`config.mk`:
```
export PLATFORM = ihp-sg13g2
export DESIGN_NAME = bcd_display_scan
export DESIGN_NICKNAME = d
export VERILOG_FILES = /design/src/rtl/bcd_display_scan.sv
export SDC_FILE = /design/constraint.sdc
export NUM_CORES = 1
export LEC_CHECK = 0
export ABC_AREA = 1
export BUFFER_PORTS_ARGS = -buffer_cell sg13g2_buf_2
export CAP_MARGIN = 20
export CORE_MARGIN = 20
export CORE_UTILIZATION = 60
export CTS_CLUSTER_SIZE = 6
export DETAILED_ROUTE_END_ITERATION = 8
export MAX_ROUTING_LAYER = Metal4
export PLACE_DENSITY_LB_ADDON = 0.12
export SYNTH_ARGS = -nofsm -noshare
export SYNTH_HDL_FRONTEND = slang
export SYNTH_SLANG_ARGS = --single-unit
```
`constraint.sdc`:
```
create_clock -name Clk -period 2.7 [get_ports Clk]
set_input_delay 0.81 -clock Clk [delete_from_list [all_inputs] [get_ports Clk]]
set_output_delay 0.81 -clock Clk [all_outputs]
set_load 0.01 [all_outputs]
```
`src/rtl/bcd_display_scan.sv`:
```
// Latches the two-digit BCD result when the counting window closes and scans it onto a 2-digit mux 7-seg display.
// Seg/Anode are registered (one cycle after scan state); held content refreshes at the start of each lit slot; no backpressure.
module bcd_display_scan #(
  parameter int unsigned SCAN_DIV = 16,
  parameter bit          BLANK_LZ = 1'b1
) (
  input  logic       Clk,
  input  logic       Rst,
  input  logic       Enable,
  input  logic [3:0] Digit0,
  input  logic [3:0] Digit1,
  input  logic       Carry,
  output logic [7:0] Seg,
  output logic [1:0] Anode,
  output logic       Valid,
  output logic       Overflow
);

  typedef enum logic [1:0] {
    D0 = 2'd0,
    G0 = 2'd1,
    D1 = 2'd2,
    G1 = 2'd3
  } state_t;

  localparam logic [7:0] CNT_LAST = 8'(SCAN_DIV - 1);
  localparam logic [7:0] SEG_DASH = 8'h40;

  state_t     state_q, state_d;
  logic [7:0] cnt_q, cnt_d;
  logic       en_q, en_d;
  logic       ovf_q, ovf_d;
  logic [3:0] hold0_q, hold0_d;
  logic [3:0] hold1_q, hold1_d;
  logic       valid_q, valid_d;
  logic       overflow_q, overflow_d;
  logic [7:0] seg_q, seg_d;
  logic [1:0] anode_q, anode_d;

  logic       capture;
  logic       win_rise;
  logic [3:0] slot_digit;
  logic [7:0] lit_seg;

  function automatic logic [6:0] seg7(input logic [3:0] d);
    case (d)
      4'd0:    seg7 = 7'h3F;
      4'd1:    seg7 = 7'h06;
      4'd2:    seg7 = 7'h5B;
      4'd3:    seg7 = 7'h4F;
      4'd4:    seg7 = 7'h66;
      4'd5:    seg7 = 7'h6D;
      4'd6:    seg7 = 7'h7D;
      4'd7:    seg7 = 7'h07;
      4'd8:    seg7 = 7'h7F;
      4'd9:    seg7 = 7'h6F;
      default: seg7 = 7'h40;
    endcase
  endfunction

  always_comb begin
    capture  = en_q & ~Enable;
    win_rise = ~en_q & Enable;

    en_d       = Enable;
    // A new window forgets the previous overflow; a Carry on the opening cycle still counts.
    ovf_d      = (win_rise ? 1'b0 : ovf_q) | (Enable & Carry);
    hold0_d    = hold0_q;
    hold1_d    = hold1_q;
    valid_d    = valid_q;
    overflow_d = overflow_q;
    if (capture) begin
      hold0_d    = Digit0;
      hold1_d    = Digit1;
      overflow_d = ovf_q | Carry;
      valid_d    = 1'b1;
    end

    slot_digit = (state_q == D1) ? hold1_q : hold0_q;
    if (!valid_q || overflow_q) begin
      lit_seg = SEG_DASH;
    end else if ((state_q == D1) && BLANK_LZ && (hold1_q == 4'd0)) begin
      lit_seg = 8'h00;
    end else begin
      lit_seg = {1'b0, seg7(slot_digit)};
    end

    state_d = state_q;
    cnt_d   = cnt_q;
    seg_d   = seg_q;
    anode_d = anode_q;
    case (state_q)
      D0, D1: begin
        anode_d = (state_q == D0) ? 2'b01 : 2'b10;
        // Content is sampled once per slot so a capture never changes a digit mid-slot.
        if (cnt_q == 8'd0) seg_d = lit_seg;
        if (cnt_q == CNT_LAST) begin
          state_d = (state_q == D0) ? G0 : G1;
          cnt_d   = 8'd0;
        end else begin
          cnt_d = cnt_q + 8'd1;
        end
      end
      default: begin
        anode_d = 2'b00;
        seg_d   = 8'h00;
        state_d = (state_q == G0) ? D1 : D0;
        cnt_d   = 8'd0;
      end
    endcase
  end

  always_ff @(posedge Clk) begin
    if (!Rst) begin
      state_q    <= D0;
      cnt_q      <= 8'd0;
      en_q       <= 1'b0;
      ovf_q      <= 1'b0;
      hold0_q    <= 4'd0;
      hold1_q    <= 4'd0;
      valid_q    <= 1'b0;
      overflow_q <= 1'b0;
      seg_q      <= 8'h00;
      anode_q    <= 2'b00;
    end else begin
      state_q    <= state_d;
      cnt_q      <= cnt_d;
      en_q       <= en_d;
      ovf_q      <= ovf_d;
      hold0_q    <= hold0_d;
      hold1_q    <= hold1_d;
      valid_q    <= valid_d;
      overflow_q <= overflow_d;
      seg_q      <= seg_d;
      anode_q    <= anode_d;
    end
  end

  assign Seg      = seg_q;
  assign Anode    = anode_q;
  assign Valid    = valid_q;
  assign Overflow = overflow_q;

endmodule

```
==> summary.txt, run 1 <==
Floorplan
  – Core area: 4290 um^2
  – Die area: 11500 um^2
  – Tapcells: 0
  – Die height: 107 um
  – Io pins: 24
  – DIE WIDTH: 107 um
  – # rows: 17
  – Starting Density: 63.0%

Global route
  – Vias in the first global route: 1306
  – Grt total ovfl: 0
  – Total GRT Usage: 8.60%
  – Global-route wire length before repair: 7.34 mm
  – Largest net degree at the start of global routing: 9
  – Initial antenna violation count: 0

Finish
  – Share of layout cells above drive strength 1: 15.6%
  – Post-route cell area: 3220 um^2
  – Layout fillers: ~210
  – Area of the multi-input gates: between 1000 and 1500 um^2
  – Final nets: 257
  – Sequential Area: 1520 um^2
  – # diodes: 0
  – P&R area growth vs syn: 19.2%

Drt
  – WL Metal2: 2.50 mm
  – 1st-iter DRT viols: ~70
  – Metal4 routed WL: 278 um
  – Antenna Violating Nets Remaining: 0
  – Metal3 routed WL: 1.70 mm
  – DR WL/cell: approximately 18 um
  – DR vias: 1285
  – Post-Route WL: roughly 4.5 mm
  – Top routing layer in use: Metal4
  – Vias/cell: roughly 5.3
  – DR pass1 iterations: 4
  – Drt drc: 0

Setup path
  – Critical Path End Type: output pin
  – R2R depth: 9
  – CP Launch Type: flop
  – Number of buffers and inverters on the critical path: 1
  – Setup crit start: Overflow
  – Critical path type: reg2out
  – R2R Path Start: state_q[1]
  – WP data arrival: 0.54 ns
  – CP max stage delay: 0.21 ns
  – Reg-to-reg endpoint: Seg[5]
  – Crit path max-delay family: flip-flops
  – Slowest CP cell: dfrbpq_1
  – Max FO, Critical Path: 3
  – Data required, critical path: 1.89 ns
  – Worst path cell trace: buf_2
  – Reg-to-reg slack, setup: approximately 1.5 ns

STA
  – Pins over their fanout limit: 0
  – RSZ-0062 raised after global routing: false
  – Final setup fails: 0
  – Final Skew: roughly 0.0084 ns
  – Fmax: around 740 MHz
  – Tmin final: about 1.3 ns
  – Fin. Hold Viols: 0
  – Rel. slew slack: 91.1%
  – Least-Margin Pin Slew: 0.224 ns
  – Setup TNS: 0 ns
  – Max Slew Vio Count: 0
  – Tcrit/Tclk final: 49.8%

Clocking
  – CTS resizes: 0
  – TritonCTS buffer count: 9
  – CTS tree: done
  – Clock Pin Slew Worst Setup and Hold Paths: 0.05 ns
  – Bufs on Longest Clock Path: 2
  – Clk sinks: 31
  – Setup bufs post-CTS: 0
  – Worst skew pair latency: ~0.23 ns
  – Root buf cell: buf_2
  – H-tree level count: 3
  – Hold_buf cts: 0

Power and ir drop
  – Leakage power: between 70 and 80 nW
  – Final Power: 0.863 mW
  – Power Density: 268 nW/um^2
  – Maximum vdd drop: 3.08 mV

Flow run
  – Maxcap violations: 0

Synthesis
  – Yosys reg bits: 31
  – Ys flop type: dfrbpq_1
  – Sequential area share after synthesis: 56.2%
  – Synth cell count leaders: 34 x nand2_1, 31 x dfrbpq_1, 24 x inv_1, 20 x a21oi_1, 20 x nor2_1
  – Mean Syn Cell Area: 15.0 um^2
  – Post-synth top area share: 56.2%
  – Count leader, synth: nand2_1
  – Mapped Cells: 180
  – Leading area contributor after synthesis: dfrbpq_1
  – Synth warn: 1
  – Synth top area cells: dfrbpq_1 56%, nand2_1 9.1%, a21oi_1 6.7%
  – Distinct cells, synth: 20
  – Synthesized area: 2700 um^2

Place
  – Hpwl dp: 3.52 mm
  – GP Congestion: ~0.60
  – IO Port Bufs: 22
  – DP Area: 3130 um^2

Run status
  – Status: finished, final reports clean

Min path
  – Hold path endpoint: cnt_q[0]
  – Hold Startpoint: cnt_q[0]
  – Hold path cells: 1
  – HP Class: reg2reg
[registers in the layout (all words and copies together) (netlist names)]
register	flops
Anode	2
ovf_q	1
state_q	2
en_q	1
cnt_q	8
Overflow	1
hold1_q	4
hold0_q	4
Seg	7
Valid	1
[area by class of cell]
type / count / area share [%]
Clock buffer: 9 / 2.54
Clock inverter: 1 / 0.169
Inverter: 25 / 4.39
Multi-Input combinational cell: 119 / 31.2
Sequential cell: 31 / 47.2
Tie cell: 32 / 7.21
Timing Repair Buffer: 27 / 7.32
[worst max-delay path by stage]
| stage | to | slack [ns] | cells after the start |
|---|---|---|---|
| after floorplan | Overflow | 1.25 | 5 |
| after global placement | cnt_q[2] | 1.19 | 6 |
| after detailed placement | Seg[5] | 1.14 | 6 |
| after CTS | Overflow | 1.35 | 1 |
| after global routing | Overflow | 1.30 | 1 |
| final | Overflow | 1.35 | 1 |
[layout by cell type, fill, tap and decap left out, drive strengths merged]
cell,n
a21oi,20
and2,1
buf,36
dfrbpq,31
inv,26
nand2,37
nand2b,2
nand3,10
nand4,1
nor2,22
nor2b,2
nor3,11
o21ai,12
tiehi,31
tielo,1
xnor2,1
[power by group]
group,switching (mW),internal (mW)
registers,0.00598,0.639
logic,0.0362,0.0201
clock network,0.0956,0.0662
[cells by family (layout without fill, tap and decap cells)]
| group | after synthesis | in the layout | synth area share, % |
|---|---|---|---|
| flip-flops | 31 | 31 | 56.2 |
| AO/OA/AOI/OAI | 32 | 32 | 10.7 |
| buffers and inverters | 28 | 62 | 6.04 |
| AND/OR/NAND/NOR | 86 | 86 | 25.9 |
| other | 2 | 32 | 0.537 |
| XOR/XNOR | 1 | 1 | 0.537 |
[per-layer routing]
layer	GRT usage [%]	up-vias
Metal1	-	696
Metal2	16.3	540
Metal3	8.62	49
Metal4	0.832	0
Metal5	-	-
[per-stage QoR]
step	std cells	utilization (%)	hold WS [ns]	worst slack (ns)
detailed placement	234	73.1	0.258	1.14
global placement	234	73.1	0.259	1.19
global route	244	75.1	0.285	1.30
finish	244	75.1	0.270	1.35
CTS	244	75.1	0.273	1.35
floorplan	210	-	0.246	1.25
(Power assumes the default switching activity.)
==> run 2, diff against run 1 <==
--- a/config.mk
+++ b/config.mk
@@ -9,7 +9,7 @@
 export BUFFER_PORTS_ARGS = -buffer_cell sg13g2_buf_2
 export CAP_MARGIN = 20
 export CORE_MARGIN = 20
-export CORE_UTILIZATION = 60
+export CORE_UTILIZATION = 50
 export CTS_CLUSTER_SIZE = 6
 export DETAILED_ROUTE_END_ITERATION = 8
 export MAX_ROUTING_LAYER = Metal4
==> constraint.sdc (replaced) <==
create_clock -name Clk -period 1.2 [get_ports Clk]
set_input_delay 0.36 -clock Clk [delete_from_list [all_inputs] [get_ports Clk]]
set_output_delay 0.36 -clock Clk [all_outputs]
set_load 0.01 [all_outputs]
==> summary.txt, run 2 (synthesis results as in run 1) <==
Run status
  – Status: finished, final reports clean (unchanged)

Clocking
  – Clk sinks: 31 (unchanged)
  – H-tree level count: 3 (unchanged)
  – Root buf cell: buf_4 (was buf_2)
  – Hold_buf cts: 0 (unchanged)
  – Bufs on Longest Clock Path: 2 (unchanged)
  – TritonCTS buffer count: 9 (unchanged)
  – Worst skew pair latency: 0.21 ns (was 0.23 ns)
  – CTS resizes: 0 (unchanged)
  – CTS tree: done (unchanged)
  – Clock Pin Slew Worst Setup and Hold Paths: 0.03 ns (was 0.05 ns)

STA
  – Final Skew: 0.00238 ns (was 0.00842 ns)
  – Setup TNS: 0 ns (unchanged)
  – Pins over their fanout limit: 0 (unchanged)
  – Fmax: ~890 MHz
  – Final setup fails: 0 (unchanged)
  – Tmin final: 1.12 ns
  – Rel. slew slack: 90.9% (was 91.1%)
  – Max Slew Vio Count: 0 (unchanged)
  – Tcrit/Tclk final: around 93%
  – Least-Margin Pin Slew: 0.227 ns (was 0.224 ns)
  – Fin. Hold Viols: 0 (unchanged)

Setup path
  – Worst path cell trace: nand2_2 -> nand2_1 -> o21ai_1 -> buf_1 -> a21oi_1 -> nand4_1 -> nor2b_1 (was buf_2)
  – CP Launch Type: flop (unchanged)
  – WP data arrival: 1.22 ns (was 0.54 ns)
  – Data required, critical path: 1.30 ns (was 1.89 ns)
  – Critical Path End Type: flop (was output pin)
  – Max FO, Critical Path: 8 (was 3)
  – Critical path type: reg2reg (was reg2out)
  – Slowest CP cell: dfrbpq_1 (unchanged)
  – Number of buffers and inverters on the critical path: 1 (unchanged)
  – CP max stage delay: 0.25 ns (was 0.21 ns)
  – Crit path max-delay family: simple AND/OR/NAND/NOR gates (was flip-flops)

Finish
  – Reg with most FFs: cnt_q (unchanged)
  – Largest register FFs: 8 (unchanged)
  – Share of layout cells above drive strength 1: 15.7% (was 15.6%)
  – Most common cell after layout, fill and taps aside: nand2_1 (unchanged)
  – # diodes: 0 (unchanged)
  – Post-route cell area: 3300 um^2 (was 3220 um^2)
  – Final nets: 261 (was 257)
  – Layout fillers: 250 (was 211)
  – P&R area growth vs syn: 22.2% (was 19.2%)
  – Commonest non-fill, non-tap cells in the layout: 34 x nand2_1, 31 x dfrbpq_1, 31 x tiehi (was 34 x nand2_1, 31 x dfrbpq_1, 31 x tiehi, 31 x buf_2, 25 x inv_1)

Power and ir drop
  – Final Power: 2.07 mW (was 0.863 mW)
  – Maximum vdd drop: 4.11 mV (was 3.08 mV)
  – Power Density: 628 nW/um^2 (was 268 nW/um^2)
  – Leakage power: 119 nW (was 77.9 nW)

Drt
  – 1st-iter DRT viols: 61 (was 72)
  – Vias/cell: 4.97 (was 5.27)
  – Antenna Violating Nets Remaining: 0 (unchanged)
  – DR WL/cell: 17.4 um (was 18.4 um)
  – Drt drc: 0 (unchanged)
  – DR vias: 1232 (was 1285)
  – DR pass1 iterations: 4 (unchanged)
  – Post-Route WL: 4.30 mm (was 4.48 mm)

Global route
  – Initial antenna violation count: 0 (unchanged)
  – Vias in the first global route: 1296 (was 1306)
  – Global-route wire length before repair: 7.12 mm (was 7.34 mm)
  – Total GRT Usage: 7.09% (was 8.60%)
  – Grt total ovfl: 0 (unchanged)
  – Largest net degree at the start of global routing: 9 (unchanged)

Floorplan
  – Tapcells: 0 (unchanged)
  – Core area: 4960 um^2 (was 4290 um^2)
  – DIE WIDTH: 114 um (was 107 um)
  – Die height: 114 um (was 107 um)
  – Starting Density: 54.4% (was 63.0%)
  – # rows: 18 (was 17)
  – Die area: 12900 um^2 (was 11500 um^2)
  – Io pins: 24 (unchanged)

Place
  – DP Area: 3150 um^2 (was 3130 um^2)
  – Hpwl dp: 3.56 mm (was 3.52 mm)
  – GP Congestion: 0.631 (was 0.602)
  – IO Port Bufs: 22 (unchanged)

Flow run
  – Maxcap violations: 0 (unchanged)

Min path
  – HP Class: reg2reg (unchanged)
run 2: per-layer routing:
layer / GRT usage, % / wire length, um
Metal5: - / 0
Metal4: 0 / 99
Metal2: 13.6 / 2380
Metal3: 7.50 / 1820
run 2: final cells by class:
type	count	area [um^2]	share of cell area (%)
multi-input cells	119	1010	30.5
tie cells	32	232	7.04
flip-flops and latches	31	1520	46.0
repair buffers	31	267	8.08
inverters	25	142	4.29
clock inverters	1	5.44	0.165
clock buffers	9	131	3.96
run 2: what timing repair did:
| item | 4_1_cts | 5_1_grt |
|---|---|---|
| setup buffers | 0 | 2 |
| setup endpoints to repair | 0 | 2 |
| hold endpoints to repair | 0 | 0 |
run 2: worst paths after layout:
check | from | to | slack (ns) | depth (start not counted)
max | state_q[1] | Seg[6] | 0.08 | 7
min | cnt_q[0] | cnt_q[0] | 0.27 | 1
max reg2reg | state_q[1] | Seg[6] | 0.08 | 7
min reg2reg | cnt_q[0] | cnt_q[0] | 0.27 | 1
run 2: where the power goes:
group,total (mW),internal (mW),switching (mW)
combinational,0.128,0.0468,0.0810
sequential,1.45,1.44,0.0123
clock,0.491,0.276,0.215
run 2: per-stage QoR:
step | worst slack, ns | hold slack (ns) | util (%) | std cells
after floorplan | 0.201 | 0.246 | - | 210
after global placement | 0.154 | 0.259 | 63.5 | 236
after detailed placement | 0.0762 | 0.264 | 63.5 | 236
after CTS | 0.0883 | 0.275 | 66.2 | 246
after global routing | -0.0196 | 0.287 | 66.5 | 248
final | 0.0791 | 0.268 | 66.5 | 248
